## src/rtl/mux2_1f_pkg.sv

```systemverilog
// Shared constants and types for the two-lane byte un-striper and its companion benches.
package mux2_1f_pkg;

  localparam int unsigned VALID_BIT     = 0;
  localparam int unsigned DEFAULT_WIDTH = 9;
  localparam int unsigned DEFAULT_DEPTH = 4;

  typedef enum logic {
    Lane0 = 1'b0,
    Lane1 = 1'b1
  } lane_e;

endpackage

```

## src/rtl/mux2_1f_if.sv

```systemverilog
// Lane inputs and merged-stream/status outputs of the un-striper, grouped as one bundle.
interface mux2_1f_if #(
  parameter int unsigned WIDTH = 9,
  parameter int unsigned DEPTH = 4
);

  localparam int unsigned LW = $clog2(DEPTH) + 1;

  logic [WIDTH-1:0] in0;
  logic [WIDTH-1:0] in1;
  logic [WIDTH-1:0] out0;
  logic [1:0]       overflow;
  logic [LW-1:0]    level0;
  logic [LW-1:0]    level1;

  modport master (
    output in0,
    output in1,
    input  out0,
    input  overflow,
    input  level0,
    input  level1
  );

  modport slave (
    input  in0,
    input  in1,
    output out0,
    output overflow,
    output level0,
    output level1
  );

endinterface

```

## src/rtl/lane_fifo.sv

```systemverilog
// Per-lane synchronous FIFO with extra-MSB pointers; a push into a full FIFO is
// accepted only when the same cycle also pops.
module lane_fifo #(
  parameter int unsigned DEPTH = 4,
  parameter int unsigned WIDTH = 9
) (
  input  logic                   clk,
  input  logic                   reset,
  input  logic                   push,
  input  logic                   pop,
  input  logic [WIDTH-1:0]       din,
  output logic [WIDTH-1:0]       dout,
  output logic                   full,
  output logic                   empty,
  output logic [$clog2(DEPTH):0] level
);

  localparam int unsigned AW = $clog2(DEPTH);

  logic [AW:0]      wptr_q, rptr_q;
  logic [WIDTH-1:0] mem_q [DEPTH];
  logic             wr_en, rd_en;

  always_comb begin
    empty = (wptr_q == rptr_q);
    full  = (wptr_q[AW] != rptr_q[AW]) && (wptr_q[AW-1:0] == rptr_q[AW-1:0]);
    level = wptr_q - rptr_q;
    dout  = mem_q[rptr_q[AW-1:0]];
    rd_en = pop && !empty;
    wr_en = push && (!full || rd_en);
  end

  always_ff @(posedge clk or negedge reset) begin
    if (!reset) begin
      wptr_q <= '0;
      rptr_q <= '0;
    end else begin
      if (wr_en) wptr_q <= wptr_q + (AW + 1)'(1);
      if (rd_en) rptr_q <= rptr_q + (AW + 1)'(1);
    end
  end

  // Storage is not reset; only the pointers define what is valid.
  always_ff @(posedge clk) begin
    if (wr_en) mem_q[wptr_q[AW-1:0]] <= din;
  end

endmodule

```

## src/rtl/mux2_1f.sv

```systemverilog
// Two-lane to one-lane un-striper: strictly alternates lanes starting at lane 0,
// waiting on the expected lane rather than skipping ahead.
module mux2_1f
  import mux2_1f_pkg::*;
#(
  parameter int unsigned DEPTH = DEFAULT_DEPTH,
  parameter int unsigned WIDTH = DEFAULT_WIDTH
) (
  input logic       clk,
  input logic       reset,
  mux2_1f_if.slave  bus
);

  localparam int unsigned LW = $clog2(DEPTH) + 1;

  logic             push0, push1, pop0, pop1;
  logic             full0, full1, empty0, empty1;
  logic [WIDTH-1:0] dout0, dout1;
  logic [LW-1:0]    level0, level1;

  lane_e            turn_q, turn_d;
  logic [WIDTH-1:0] out_q, out_d;
  logic [1:0]       ovf_q, ovf_d;

  lane_fifo #(
    .DEPTH (DEPTH),
    .WIDTH (WIDTH)
  ) u_fifo0 (
    .clk   (clk),
    .reset (reset),
    .push  (push0),
    .pop   (pop0),
    .din   (bus.in0),
    .dout  (dout0),
    .full  (full0),
    .empty (empty0),
    .level (level0)
  );

  lane_fifo #(
    .DEPTH (DEPTH),
    .WIDTH (WIDTH)
  ) u_fifo1 (
    .clk   (clk),
    .reset (reset),
    .push  (push1),
    .pop   (pop1),
    .din   (bus.in1),
    .dout  (dout1),
    .full  (full1),
    .empty (empty1),
    .level (level1)
  );

  always_comb begin
    push0  = bus.in0[VALID_BIT];
    push1  = bus.in1[VALID_BIT];
    pop0   = (turn_q == Lane0) && !empty0;
    pop1   = (turn_q == Lane1) && !empty1;
    out_d  = '0;
    turn_d = turn_q;
    if (pop0) begin
      out_d  = dout0;
      turn_d = Lane1;
    end else if (pop1) begin
      out_d  = dout1;
      turn_d = Lane0;
    end
    // A word is dropped only when its lane is full and not draining this cycle.
    ovf_d = ovf_q | {push1 && full1 && !pop1, push0 && full0 && !pop0};
  end

  always_ff @(posedge clk or negedge reset) begin
    if (!reset) begin
      turn_q <= Lane0;
      out_q  <= '0;
      ovf_q  <= '0;
    end else begin
      turn_q <= turn_d;
      out_q  <= out_d;
      ovf_q  <= ovf_d;
    end
  end

  assign bus.out0     = out_q;
  assign bus.overflow = ovf_q;
  assign bus.level0   = level0;
  assign bus.level1   = level1;

endmodule
```

## src/flat_wrapper.sv

```systemverilog
// flat-port wrapper written by rule: the top's interface ports become plain ports
module mux2_1f_flat import mux2_1f_pkg::*;
#(
  parameter int unsigned DEPTH = DEFAULT_DEPTH,
  parameter int unsigned WIDTH = DEFAULT_WIDTH
)
  (clk, reset, bus_in0, bus_in1, bus_out0, bus_overflow, bus_level0, bus_level1);
  mux2_1f_if #(.WIDTH(WIDTH), .DEPTH(DEPTH)) bus_i ();
  input logic clk;
  input logic reset;
  input wire logic [$bits(bus_i.in0)-1:0] bus_in0;
  input wire logic [$bits(bus_i.in1)-1:0] bus_in1;
  output wire logic [$bits(bus_i.out0)-1:0] bus_out0;
  output wire logic [$bits(bus_i.overflow)-1:0] bus_overflow;
  output wire logic [$bits(bus_i.level0)-1:0] bus_level0;
  output wire logic [$bits(bus_i.level1)-1:0] bus_level1;
  assign bus_i.in0 = bus_in0;
  assign bus_i.in1 = bus_in1;
  assign bus_out0 = bus_i.out0;
  assign bus_overflow = bus_i.overflow;
  assign bus_level0 = bus_i.level0;
  assign bus_level1 = bus_i.level1;
  mux2_1f #(.DEPTH(DEPTH), .WIDTH(WIDTH)) u_core (.clk(clk), .reset(reset), .bus(bus_i));
endmodule
```

## config.mk

```make
export PLATFORM = asap7
export DESIGN_NAME = mux2_1f_flat
export DESIGN_NICKNAME = d
export VERILOG_FILES = /design/src/rtl/mux2_1f_pkg.sv /design/src/rtl/mux2_1f_if.sv /design/src/rtl/lane_fifo.sv /design/src/rtl/mux2_1f.sv /design/src/flat_wrapper.sv
export SDC_FILE = /design/constraint.sdc
export NUM_CORES = 1
export LEC_CHECK = 0
export ABC_AREA = 1
export BUFFER_PORTS_ARGS = -buffer_cell BUFx2_ASAP7_75t_R
export CORE_ASPECT_RATIO = 1.4
export CORE_MARGIN = 1
export CORE_UTILIZATION = 45
export CORNER = WC
export CTS_CLUSTER_DIAMETER = 8
export CTS_CLUSTER_SIZE = 40
export DETAILED_ROUTE_END_ITERATION = 12
export PLACE_DENSITY_LB_ADDON = 0.3
export SLEW_MARGIN = 15
export SYNTH_ARGS = -nofsm -noshare
export SYNTH_HDL_FRONTEND = slang
export SYNTH_HIERARCHICAL = 1
export SYNTH_MINIMUM_KEEP_SIZE = 0
export SYNTH_SLANG_ARGS = --single-unit
```

## constraint.sdc

```tcl
# times in ps, capacitances in fF
create_clock -name clk -period 1560 [get_ports clk]
set_input_delay 234 -clock clk [delete_from_list [all_inputs] [get_ports clk]]
set_output_delay 234 -clock clk [all_outputs]
set_load 2 [all_outputs]
```

# Word-level counts from Yosys, hierarchy flattened
# Memory sizes are Yosys's and may differ from the RTL's.
# Index checks and enable logic that the tools add are counted.
[totals] word_cells=52 memories=2 inputBits=20 out_inout_bits=17 register_bits=24 mem_bits_rw=72
[classes] n_addsub=6 n_reduce_logical=21 bitwise=2 n_mux=8 eq_ne=6
[memory_table] name="u_core.u_fifo0.mem_q" words=4 word_bits=9 read_ports=1 rd_ports_with_merged_regs=0 write_ports=1 line="lane_fifo.sv:21" text="logic [WIDTH-1:0] mem_q [DEPTH];"
[memory_table] name="u_core.u_fifo1.mem_q" words=4 word_bits=9 read_ports=1 rd_ports_with_merged_regs=0 write_ports=1 line="lane_fifo.sv:21"
[ops] operator="9-bit two-way mux" count=2
[ops] operator="3-bit by 1-bit adder with 3-bit output, second input constant" count=4
[ops] operator="1-bit logical AND" count=12
[ops] operator="3-bit equality test" count=2
[ops] operator="1-bit logical NOT" count=6
[ops] operator="1-bit two-way mux" count=6
[ops] operator="3-bit subtractor" count=2
[ops] operator="2-bit equality test" count=2
[ops] operator="1-bit logical OR" count=2
[ops] operator="1-bit inequality test" count=2
[ops] operator="2-bit bitwise OR" count=1
[ops] operator="2-bit nonzero test" count=1
[ops] operator="1-bit NOT" count=1

# Logic depth before layout (Yosys ltp)
# Gate-level depths: netlist of the first run.
[logic_depth] word_depth=8 mapped_depth=12 mapped_depth_nobuf=8

# Modules after synthesis
# Netlist of the first run, hierarchy kept.
[by_module_without_submodules] mod="lane_fifo" area_per_inst_um2=40.357 seq_area_each_um2=12.772 cells_per_inst=293 n_inst=2
[by_module_without_submodules] mod="mux2_1f" area_per_inst_um2=10.191 seq_area_each_um2=4.549 cells_per_inst=62 n_inst=1

# Least setup slack after synthesis of the first run
# Ideal clock, no wire load.
[synth_path] path_kind="reg-to-reg" from="register u_core.u_fifo1.rptr_q[1]" to="memory u_core.u_fifo1.mem_q[3][0]" arrival_time_ps=486.9 period_less_slack_ps=516.8 setup_slack_ps=1043.2 stages_incl_launch_ff=10 t_required_ps=1530.0 path_buffers=2 setup_time_ps=30.0 path_cell_list="DFFASRHQNx1 -> XOR2x2 -> NOR2x2 -> AND2x2 -> NOR2x2 -> BUFx12f -> OAI21x1 -> BUFx6f -> OAI21x1 -> NAND2x2"
[synth_between] elab_chain_cells=8 elab_cells_between_ends=11 cone_classes="eq/ne (2); mux (2); reduce/logical (7)"
[synth_lines] element="from (decl)" line="lane_fifo.sv:20" text="logic [AW:0] wptr_q, rptr_q;"
[synth_lines] element="from (signal assigned)" line="lane_fifo.sv:39" text="if (rd_en) rptr_q <= rptr_q + (AW + 1)'(1);"
[synth_lines] element="3-bit equality test" line="lane_fifo.sv:25" text="empty = (wptr_q == rptr_q);"
[synth_lines] element="via u_core.empty1" line="mux2_1f.sv:17" text="logic full0, full1, empty0, empty1;"
[synth_lines] element="1-bit logical NOT" line="mux2_1f.sv:59" text="pop1 = (turn_q == Lane1) && !empty1;"
[synth_lines] element="1-bit logical AND" line="mux2_1f.sv:59"
[synth_lines] element="via u_core.pop1" line="mux2_1f.sv:16" text="logic push0, push1, pop0, pop1;"
[synth_lines] element="1-bit logical AND" line="lane_fifo.sv:29" text="rd_en = pop && !empty;"
[synth_lines] element="1-bit logical OR" line="lane_fifo.sv:30" text="wr_en = push && (!full || rd_en);"
[synth_lines] element="1-bit logical AND" line="lane_fifo.sv:30"
[synth_lines] element="1-bit two-way mux" line="lane_fifo.sv:45" text="if (wr_en) mem_q[wptr_q[AW-1:0]] <= din;"
[synth_lines] element="1-bit two-way mux (implied by the code)" line="lane_fifo.sv:45"
[synth_lines] element="to (decl)" line="lane_fifo.sv:21"
# The timed path passes the listed nets, and every way through them passes these cells.

# Worst setup path after layout of the first run
[layout_path] from="register u_core.u_fifo1.rptr_q[1]" to="memory u_core.u_fifo1.mem_q[3][4]"
[layout_between] elab_chain_cells=8 elab_cells_between_ends=11 cone_classes="eq/ne (2); mux (2); reduce/logical (7)"
[layout_lines] element="3-bit equality test (*)" line="lane_fifo.sv:25"
[layout_lines] element="via u_core.empty1" line="mux2_1f.sv:17"
[layout_lines] element="1-bit logical NOT (*)" line="lane_fifo.sv:29, mux2_1f.sv:59"
[layout_lines] element="1-bit logical AND" line="mux2_1f.sv:59"
[layout_lines] element="1-bit logical AND (*)" line="lane_fifo.sv:29"
[layout_lines] element="1-bit logical OR (*)" line="lane_fifo.sv:30"
[layout_lines] element="1-bit logical AND (*)" line="lane_fifo.sv:30"
[layout_lines] element="1-bit two-way mux (*)" line="lane_fifo.sv:45"
[layout_lines] element="1-bit two-way mux (implied by the code) (*)" line="lane_fifo.sv:45"
# Mark *: on every way through the listed nets, which the timed path passes. The rest lies on a longest branch.

==> flow_summary.yaml, run 1 <==
route:
  m2Wirelength_um: 524
  drc_errors: 0
  wl_per_cell_um: 1.78
  wl_m3_um: 798
  via_per_inst: 6.20
  via_count: 4959
  firstDrtPassIters: 3
  ant_nets: 0
  drt_wl_total_um: 1420
  drt_iter0_markers: 81
  dr_wl_m4_um: 64
pwr:
  p_per_area_nw_per_um2: 4180
  p_total_w: 0.000396
  ir_drop_uv: 1050
  p_leak_nw: 850
timing:
  max_freq_mhz: 1210
  relSlewSlack_pct: 19.2
  slew_violations: 0
  tns_ps: 0
  finalHoldViolations: 0
  tightestPinTransition_ps: 258
  setup_viol: 0
  fin_crit_ps: 829
  timing.final.crit_share_pct: 53.1
  finClkSkew_ps: 8.13
  rsz0062_at_grt: "no"
global_route:
  grt_overflow: 0
  grt_max_degree: 37
  grt_busiest_layer: "M3"
  use_m2_pct: 14.4
  grtUsagem4_pct: 1.33
  grt_first_pass_wirelength_um: 2350
  grt_pass1_vias: 4886
  grtUsageTotal_pct: 6.94
  grt_use_m3_pct: 15.4
setup_path:
  r2r_start: "u_core/u_fifo1/rptr_q[1]$_DFFE_PN0P_"
  reg2regPathDepth: 9
  crit_fanout: 28
  cp-endpoint: "u_core/u_fifo1/mem_q[3][4]$_DFFE_PP_"
  critPathLaunch: "u_core/u_fifo1/rptr_q[1]$_DFFE_PN0P_"
  slowest_delay_ps: 173
  crit_family: "simple AND/OR/NAND/NOR gates"
  worstPathBufferInverterCount: 2
  crit_path_frequent_cell: "NOR2x2"
  cp_slowest_cell: "DFFASRHQNx1"
  crit_path_end_kind: "flop"
  crit_required_ps: 1635
  cp.depth: 9
  critical_path_class: "reg -> reg"
  cp.arrival_ps: 904
  crit_chain: "XOR2x2, NOR2x2, AND2x2, NOR2x2, INVx1, AOI21x1, BUFx3, NAND3x1, NAND2x2"
  worstSetupStartpointType: "flop"
  timing.rr.end: "u_core/u_fifo1/mem_q[3][4]$_DFFE_PP_"
  rrSetupSlack_ps: 731
finish:
  syn2layout_area_growth_pct: 4.11
  n_antenna_cell: 0
  layout-drive-gt1-share_pct: 25.5
  fin_nets: 695
clock_tree:
  hold_buffers: 0
  clk_latency_ps: 99
  cts_sinks: 96
  htree_levels: 3
  cts_resized: 0
  numCtsBuffers: 9
  cts_tree: "done"
  path_clk_slew_ps: 44
  postCtsSetupBuffers: 0
  cts-root-buf: "BUFx4"
  cts_buffer_depth: 2
yosys:
  synth.distinct_cells: 26
  synth-warning-count: 35
  avgSynthCellArea_um2: 0.140
  syn-instance-count: 648
  seq_area_frac_synth_pct: 33.1
  ys_ff_latch: 96
  synth_top_cell_by_area: "DFFHQNx1"
  synth_area_um2: 90.9
  yosys-top-cells-area: "DFFHQNx1 (23%), NAND3x1 (14%), NAND2x2 (12%), OAI21x1 (11%), DFFASRHQNx1 (10%)"
  yosys.area.top_type_share_pct: 23.1
placed_design:
  dpl.hpwl_um: 1120
  routabilityCongestion: 0.526
  io_buffers: 36
min_path:
  hold_start: "u_core/bus.overflow[0]$_DFF_PN0_"
  hp-class: "reg -> reg"
  min_delay_path_depth: 1
run:
  cap_violations: 0
die:
  io-pin-count: 37
  dieArea_um2: 264
  initial_core_util_pct: 46.3
  die_h_um: 18.8
  core_area_um2: 197
  num_rows: 61
  die_w_um: 14.0
outcome:
  status: "finished, final reports clean"
[layout by cell type (no fill, tap or decap), drive strengths merged]
master	n
AND2	6
AO21	36
AO22	18
AOI21	3
BUF	60
DFFASRHQN	24
DFFHQN	72
FA	2
INV	110
NAND2	102
NAND3	81
NOR2	34
NOR3	2
OAI21	86
OR2	2
TIEHI	24
XNOR2	8
XOR2	8
[layout make-up]
type	instances	area, µm²
Timing Repair Buffer	47	3.47
Inverter	107	4.83
Fill cell	988	102
Multi-Input combinational cell	388	49.3
Clock inverter	3	0.306
Tie cell	24	1.05
Clock buffer	13	2.07
Sequential cell	96	30.1
Tap cell	122	3.56
[metal layers]
metal | share of wire (%) | up-vias
M7 | 0 | -
M6 | 0 | 0
M5 | 2.6 | 0
M4 | 4.5 | 35
M3 | 56 | 148
M2 | 37 | 2727
M1 | - | 2049
[sequential cells by signal, summed over array words and instances (netlist names)]
signal	cells
u_core/u_fifo1/rptr_q	3
u_core/bus.overflow	2
u_core/u_fifo0/wptr_q	3
u_core/u_fifo1/mem_q	36
u_core/u_fifo0/rptr_q	3
u_core/u_fifo0/mem_q	36
u_core/turn_q	1
u_core/bus.out0	9
u_core/u_fifo1/wptr_q	3
[through the flow]
stage | hold WS [ps] | setup slack, ps | utilization, % | instances | instance area, µm²
final | 80.3 | 731 | 48.1 | 800 | 94.6
after global routing | 84.9 | 705 | 48.1 | 800 | 94.6
after CTS | 81.8 | 731 | 48.1 | 800 | 94.6
after detailed placement | 82.4 | 739 | 46.9 | 784 | 92.3
after global placement | 81.9 | 754 | 46.9 | 784 | 92.3
after floorplan | 77.7 | 1043 | - | 669 | 91.8
[kinds of logic (layout without fill, tap and decap cells)]
group	after synthesis	count (layout)	synth area share, %
compound gates	143	143	17.5
xor+xnor	16	16	2.82
other cells	3	24	0.144
buf+inv	161	170	12.6
fa+ha+maj	2	2	0.449
flops	96	96	33.1
simple gates	227	227	33.4
[how the worst min path moves through the flow]
stage,to
5_1_grt,u_core/bus.overflow[0]$_DFF_PN0_
2_1_floorplan,u_core/bus.overflow[0]$_DFF_PN0_
3_5_place_dp,u_core/bus.overflow[0]$_DFF_PN0_
6_report,u_core/bus.overflow[0]$_DFF_PN0_
4_1_cts,u_core/bus.overflow[0]$_DFF_PN0_
3_3_place_gp,u_core/bus.overflow[0]$_DFF_PN0_
[synth_stat cells, drive strengths merged]
library cell and count:
BUF 54, INV 107, OR2 2, XNOR2 8, OAI21 86, FA 2
NOR2 34, DFFHQN 72, NOR3 2, AO22 18, XOR2 8, DFFASRHQN 24
AOI21 3, AO21 36, NAND3 81, NAND2 102, AND2 6, TIEHI 3
[where the power goes]
part	switching [W]	total [W]	internal, W
Clock	0.0000205	0.0000423	0.0000218
Combinational	0.000143	0.000234	0.0000903
Sequential	0.0000152	0.000120	0.000104
Total	0.000179	0.000396	0.000216
Note: power is estimated with default switching activity, not from simulation.
==> run 2: changes to the inputs <==
==> constraint.sdc (replaced) <==
# times in ps, capacitances in fF
create_clock -name clk -period 710 [get_ports clk]
set_input_delay 106.5 -clock clk [delete_from_list [all_inputs] [get_ports clk]]
set_output_delay 106.5 -clock clk [all_outputs]
set_load 2 [all_outputs]
==> run 2 against run 1 <==
Effect of this change:
- core utilization barely moved
- worst setup slack got worse by 640 ps
- register-to-register slack got worse by 600 ps
- sequential share of layout area barely moved
- clock skew rose by 0.34 ps
- first-iteration DRC count fell by 33%
- die area did not move
- sequential cell count did not move
- clock-buffer cell count did not move
==> flow_summary.yaml, run 2 (synthesized netlist as in run 1, its figures left out) <==
setup_path:
  worstSetupStartpointType: "flop"
  cp.arrival_ps: 513
  crit_path_end_kind: "primary output"
  cp_slowest_cell: "DFFASRHQNx1"
  crit_chain: "BUFx2, INVx1, NAND2x1, FAx1, XNOR2x2, BUFx2"
  slowest_delay_ps: 104
  crit_path_frequent_cell: "BUFx2"
  critical_path_class: "reg -> out"
  crit_required_ps: 604
  crit_fanout: 20
die:
  num_rows: 61
  die_w_um: 14.0
  io-pin-count: 37
  die_h_um: 18.8
  dieArea_um2: 264
  initial_core_util_pct: 46.3
  core_area_um2: 197
route:
  drt_iter0_markers: 54
  wl_per_cell_um: 1.83
  firstDrtPassIters: 2
  via_count: 5007
  ant_nets: 0
  drt_wl_total_um: 1480
  drc_errors: 0
  via_per_inst: 6.22
pwr:
  p_leak_nw: 844
  ir_drop_uv: 2440
  p_per_area_nw_per_um2: 9060
clock_tree:
  cts_sinks: 96
  cts_tree: "done"
  path_clk_slew_ps: 43
  hold_buffers: 0
  cts_buffer_depth: 2
  clk_latency_ps: 98
  cts_resized: 0
  postCtsSetupBuffers: 0
  numCtsBuffers: 9
  cts-root-buf: "BUFx4"
  htree_levels: 3
timing:
  max_freq_mhz: 1610
  setup_viol: 0
  finalHoldViolations: 0
  fin_crit_ps: 619
  rsz0062_at_grt: "no"
  slew_violations: 0
  timing.final.crit_share_pct: 87.2
  tightestPinTransition_ps: 219
  finClkSkew_ps: 8.48
  tns_ps: 0
  relSlewSlack_pct: 31.6
global_route:
  grt_pass1_vias: 4958
  grtUsageTotal_pct: 7.09
  grt_first_pass_wirelength_um: 2400
  grt_overflow: 0
  grt_max_degree: 42
min_path:
  hp-class: "in -> async"
run:
  cap_violations: 0
finish:
  fillers: 981
  n_antenna_cell: 0
  layout-drive-gt1-share_pct: 26.1
  final_common_cell: "INVx1"
  multi_input_area_um2: 49.3
  fin_nets: 700
  seqCellArea_um2: 30.1
  utilization_pct: 48.1
  syn2layout_area_growth_pct: 4.01
  layout_common_cells: "INVx1 (98), OAI21x1 (86), NAND3x1 (81), NAND2x2 (74), DFFHQNx1 (72)"
placed_design:
  dpl.hpwl_um: 1140
  routabilityCongestion: 0.533
  io_buffers: 36
outcome:
  status: "finished, final reports clean"
[run 2: per-stage QoR]
step	worst slack (ps)	total power, W	instances	area [µm²]	hold WS, ps
4_1_cts	82.0	0.000864	805	94.6	29.5
5_1_grt	66.7	0.000892	805	94.6	26.5
3_3_place_gp	147	0.000784	789	92.8	82.3
6_report	90.6	0.000857	805	94.6	28.6
3_5_place_dp	140	0.000792	789	92.8	85.3
2_1_floorplan	193	0.000758	669	91.8	77.7
[run 2: power breakdown]
group	switching (W)	internal, W	total (W)
sequential	0.0000285	0.000229	0.000258
combinational	0.000322	0.000201	0.000524
clock	0.0000430	0.0000322	0.0000753
total	0.000394	0.000462	0.000857
[run 2: worst paths after layout]
path	start	endpoint	slack (ps)	cells after the start
worst max register to register	u_core/u_fifo0/wptr_q[0]$_DFFE_PN0P_	u_core/u_fifo0/mem_q[1][4]$_DFFE_PP_	133	9
min in group clk	bus_in1[5]	u_core/u_fifo1/mem_q[0][5]$_DFFE_PP_	57	3
worst max-delay path	u_core/u_fifo1/rptr_q[0]$_DFFE_PN0P_	bus_level1[2]	91	6
worst min register to register	u_core/bus.overflow[0]$_DFF_PN0_	u_core/bus.overflow[0]$_DFF_PN0_	84	1
worst min-delay path	reset	u_core/u_fifo0/rptr_q[2]$_DFFE_PN0P_	29	1
max in group asynchronous	reset	u_core/bus.out0[5]$_DFF_PN0_	634	1
[run 2: metal layers]
layer / up-vias / track usage [%] / wire length, µm
M2: 2790 / 14.6 / 551
M1: 2059 / - / -
M5: 0 / 2.33 / 40
M4: 36 / 1.29 / 53
M7: - / 0 / 0
M6: 0 / 0 / 0
M3: 122 / 16.0 / 832
[run 2: area by class of cell]
type / instances / share of cell area (%)
clock inverters: 3 / 0.308
well taps: 122 / 3.76
flip-flops and latches: 96 / 31.8
clock buffers: 13 / 1.59
multi-input cells: 388 / 52.1
tie cells: 24 / 1.11
repair buffers: 52 / 4.19
inverters: 107 / 5.10
[run 2: worst max-delay path: cells and delay by family, from the launching register on]
| kind | cells | cell delay [ps] |
|---|---|---|
| buffers and inverters | 3 | 175 |
| flip-flops | 1 | 104 |
| XOR/XNOR | 1 | 66 |
| adder cells (fa/ha/maj) | 1 | 41 |
| AND/OR/NAND/NOR | 1 | 30 |
==> run 3: changes to the inputs <==
--- a/config.mk
+++ b/config.mk
@@ -9,7 +9,7 @@
 export BUFFER_PORTS_ARGS = -buffer_cell BUFx2_ASAP7_75t_R
 export CORE_ASPECT_RATIO = 1.4
 export CORE_MARGIN = 1
-export CORE_UTILIZATION = 45
+export CORE_UTILIZATION = 50
 export CORNER = WC
 export CTS_CLUSTER_DIAMETER = 8
 export CTS_CLUSTER_SIZE = 40
==> run 3 against run 2 <==
Effect of this change:
- clock-buffer cell count unchanged
- combinational power about the same
- clock skew shrank 2.0 ps
- total power increased by 0.65%
- critical path type unchanged
==> flow_summary.yaml, run 3 (synthesized netlist as in run 1, its figures left out) <==
route:
  drt_wl_total_um: 1490
  via_count: 5073
  via_per_inst: 6.37
  wl_per_cell_um: 1.87
  firstDrtPassIters: 3
  drc_errors: 0
  m2Wirelength_um: 537
  wl_m3_um: 854
  drt_iter0_markers: 101
  top_layer_used: "M5"
  dr_wl_m4_um: 52
  ant_nets: 0
timing:
  timing.final.crit_share_pct: 88.5
  rsz0062_at_grt: "no"
  whs_ps: 31.4
  relSlewSlack_pct: 27.6
  setup_viol: 0
  tightestPinTransition_ps: 232
  tns_ps: 0
  max_freq_mhz: 1590
  finClkSkew_ps: 6.44
  finalHoldViolations: 0
  fin_crit_ps: 628
  slew_violations: 0
  fin_ws_ps: 81.6
pwr:
  ir_drop_uv: 2140
  p_leak_nw: 842
  p_per_area_nw_per_um2: 9150
finish:
  multi_input_area_um2: 49.3
  seqCellArea_um2: 30.1
  syn2layout_area_growth_pct: 3.67
  final_common_cell: "INVx1"
  n_antenna_cell: 0
  layout-drive-gt1-share_pct: 25.7
  layout_common_cells: "INVx1 (98), OAI21x1 (86), NAND3x1 (81), NAND2x2 (74), DFFHQNx1 (72)"
  fillers: 926
  fin_nets: 697
setup_path:
  cp.arrival_ps: 522
  crit_required_ps: 604
  rrSetupSlack_ps: 141
  critPathLaunch: "u_core/u_fifo0/rptr_q[0]$_DFFE_PN0P_"
  worstSetupStartpointType: "flop"
  r2r_start: "u_core/u_fifo0/wptr_q[0]$_DFFE_PN0P_"
  slowest_delay_ps: 105
  critical_path_class: "reg -> out"
  crit_path_end_kind: "primary output"
  reg2regPathDepth: 9
  crit_chain: "BUFx2, INVx1, NAND2x1, FAx1, XNOR2x2, BUFx2"
  timing.rr.end: "u_core/u_fifo0/mem_q[0][2]$_DFFE_PP_"
  cp_slowest_cell: "DFFASRHQNx1"
  crit_fanout: 20
  crit_path_frequent_cell: "BUFx2"
global_route:
  grt_overflow: 0
  grt_first_pass_wirelength_um: 2460
  grt_pass1_vias: 5130
  grt_max_degree: 42
  grtUsageTotal_pct: 8.03
run:
  cap_violations: 0
min_path:
  hp-class: "in -> async"
clock_tree:
  postCtsSetupBuffers: 0
  cts-root-buf: "BUFx4"
  cts_tree: "done"
  hold_buffers: 0
  cts_resized: 0
  numCtsBuffers: 9
  path_clk_slew_ps: 42
  cts_sinks: 96
  clk_latency_ps: 97
  cts_buffer_depth: 2
  htree_levels: 3
placed_design:
  routabilityCongestion: 0.534
  io_buffers: 36
  dpl.hpwl_um: 1100
  place_ws_ps: 151
die:
  io-pin-count: 37
  initial_core_util_pct: 51.2
  num_rows: 58
  core_area_um2: 178
  dieArea_um2: 240
  die_h_um: 18.0
  die_w_um: 13.4
outcome:
  status: "finished, final reports clean"
## run 3: how the worst max path moves through the flow
stage,cells past startpoint,slack (ps),to
floorplan,9,193,u_core/u_fifo1/mem_q[3][0]$_DFFE_PP_
global route,6,50,bus_level0[1]
finish,6,82,bus_level0[2]
CTS,6,76,bus_level0[2]
global placement,9,164,u_core/u_fifo0/wptr_q[1]$_DFFE_PN0P_
detailed placement,9,151,u_core/u_fifo0/wptr_q[1]$_DFFE_PN0P_
## run 3: power by group
group / internal, W / switching [W] / total, W / leakage (nW)
logic: 0.000200 / 0.000324 / 0.000524 / 538
registers: 0.000229 / 0.0000294 / 0.000259 / 269
clock network: 0.0000369 / 0.0000423 / 0.0000793 / 34.4
## run 3: critical path, delay by kind of cell, from the launching register on
kind,cells,cell delay (ps)
xor gates and xnor gates,1,66
adders and majority gates,1,41
buffers and inverters,3,183
DFF,1,105
and+or+nand+nor,1,30
## run 3: layout make-up
class                           instances  share of cell area [%]
Multi-Input combinational cell        388                    52.3
Sequential cell                        96                    31.9
Inverter                              107                    5.12
Timing Repair Buffer                   49                    3.91
Tap cell                              116                    3.59
Clock buffer                           13                    1.81
Tie cell                               24                    1.11
Clock inverter                          3                   0.248
## run 3: layer usage
layer  track usage [%]  up-vias
M5                2.72        0
M2                16.2     2858
M4                1.36       38
M3                18.4      124
M6                   0        0
M1                   -     2053
M7                   0        -
## run 3: per-stage QoR
stage | util (%) | instances | power, W | area (µm²)
floorplan | - | 669 | 0.000758 | 91.8
global placement | 52.0 | 780 | 0.000785 | 92.3
detailed placement | 52.0 | 780 | 0.000792 | 92.3
CTS | 53.1 | 796 | 0.000868 | 94.2
global route | 53.1 | 796 | 0.000897 | 94.2
finish | 53.1 | 796 | 0.000862 | 94.2
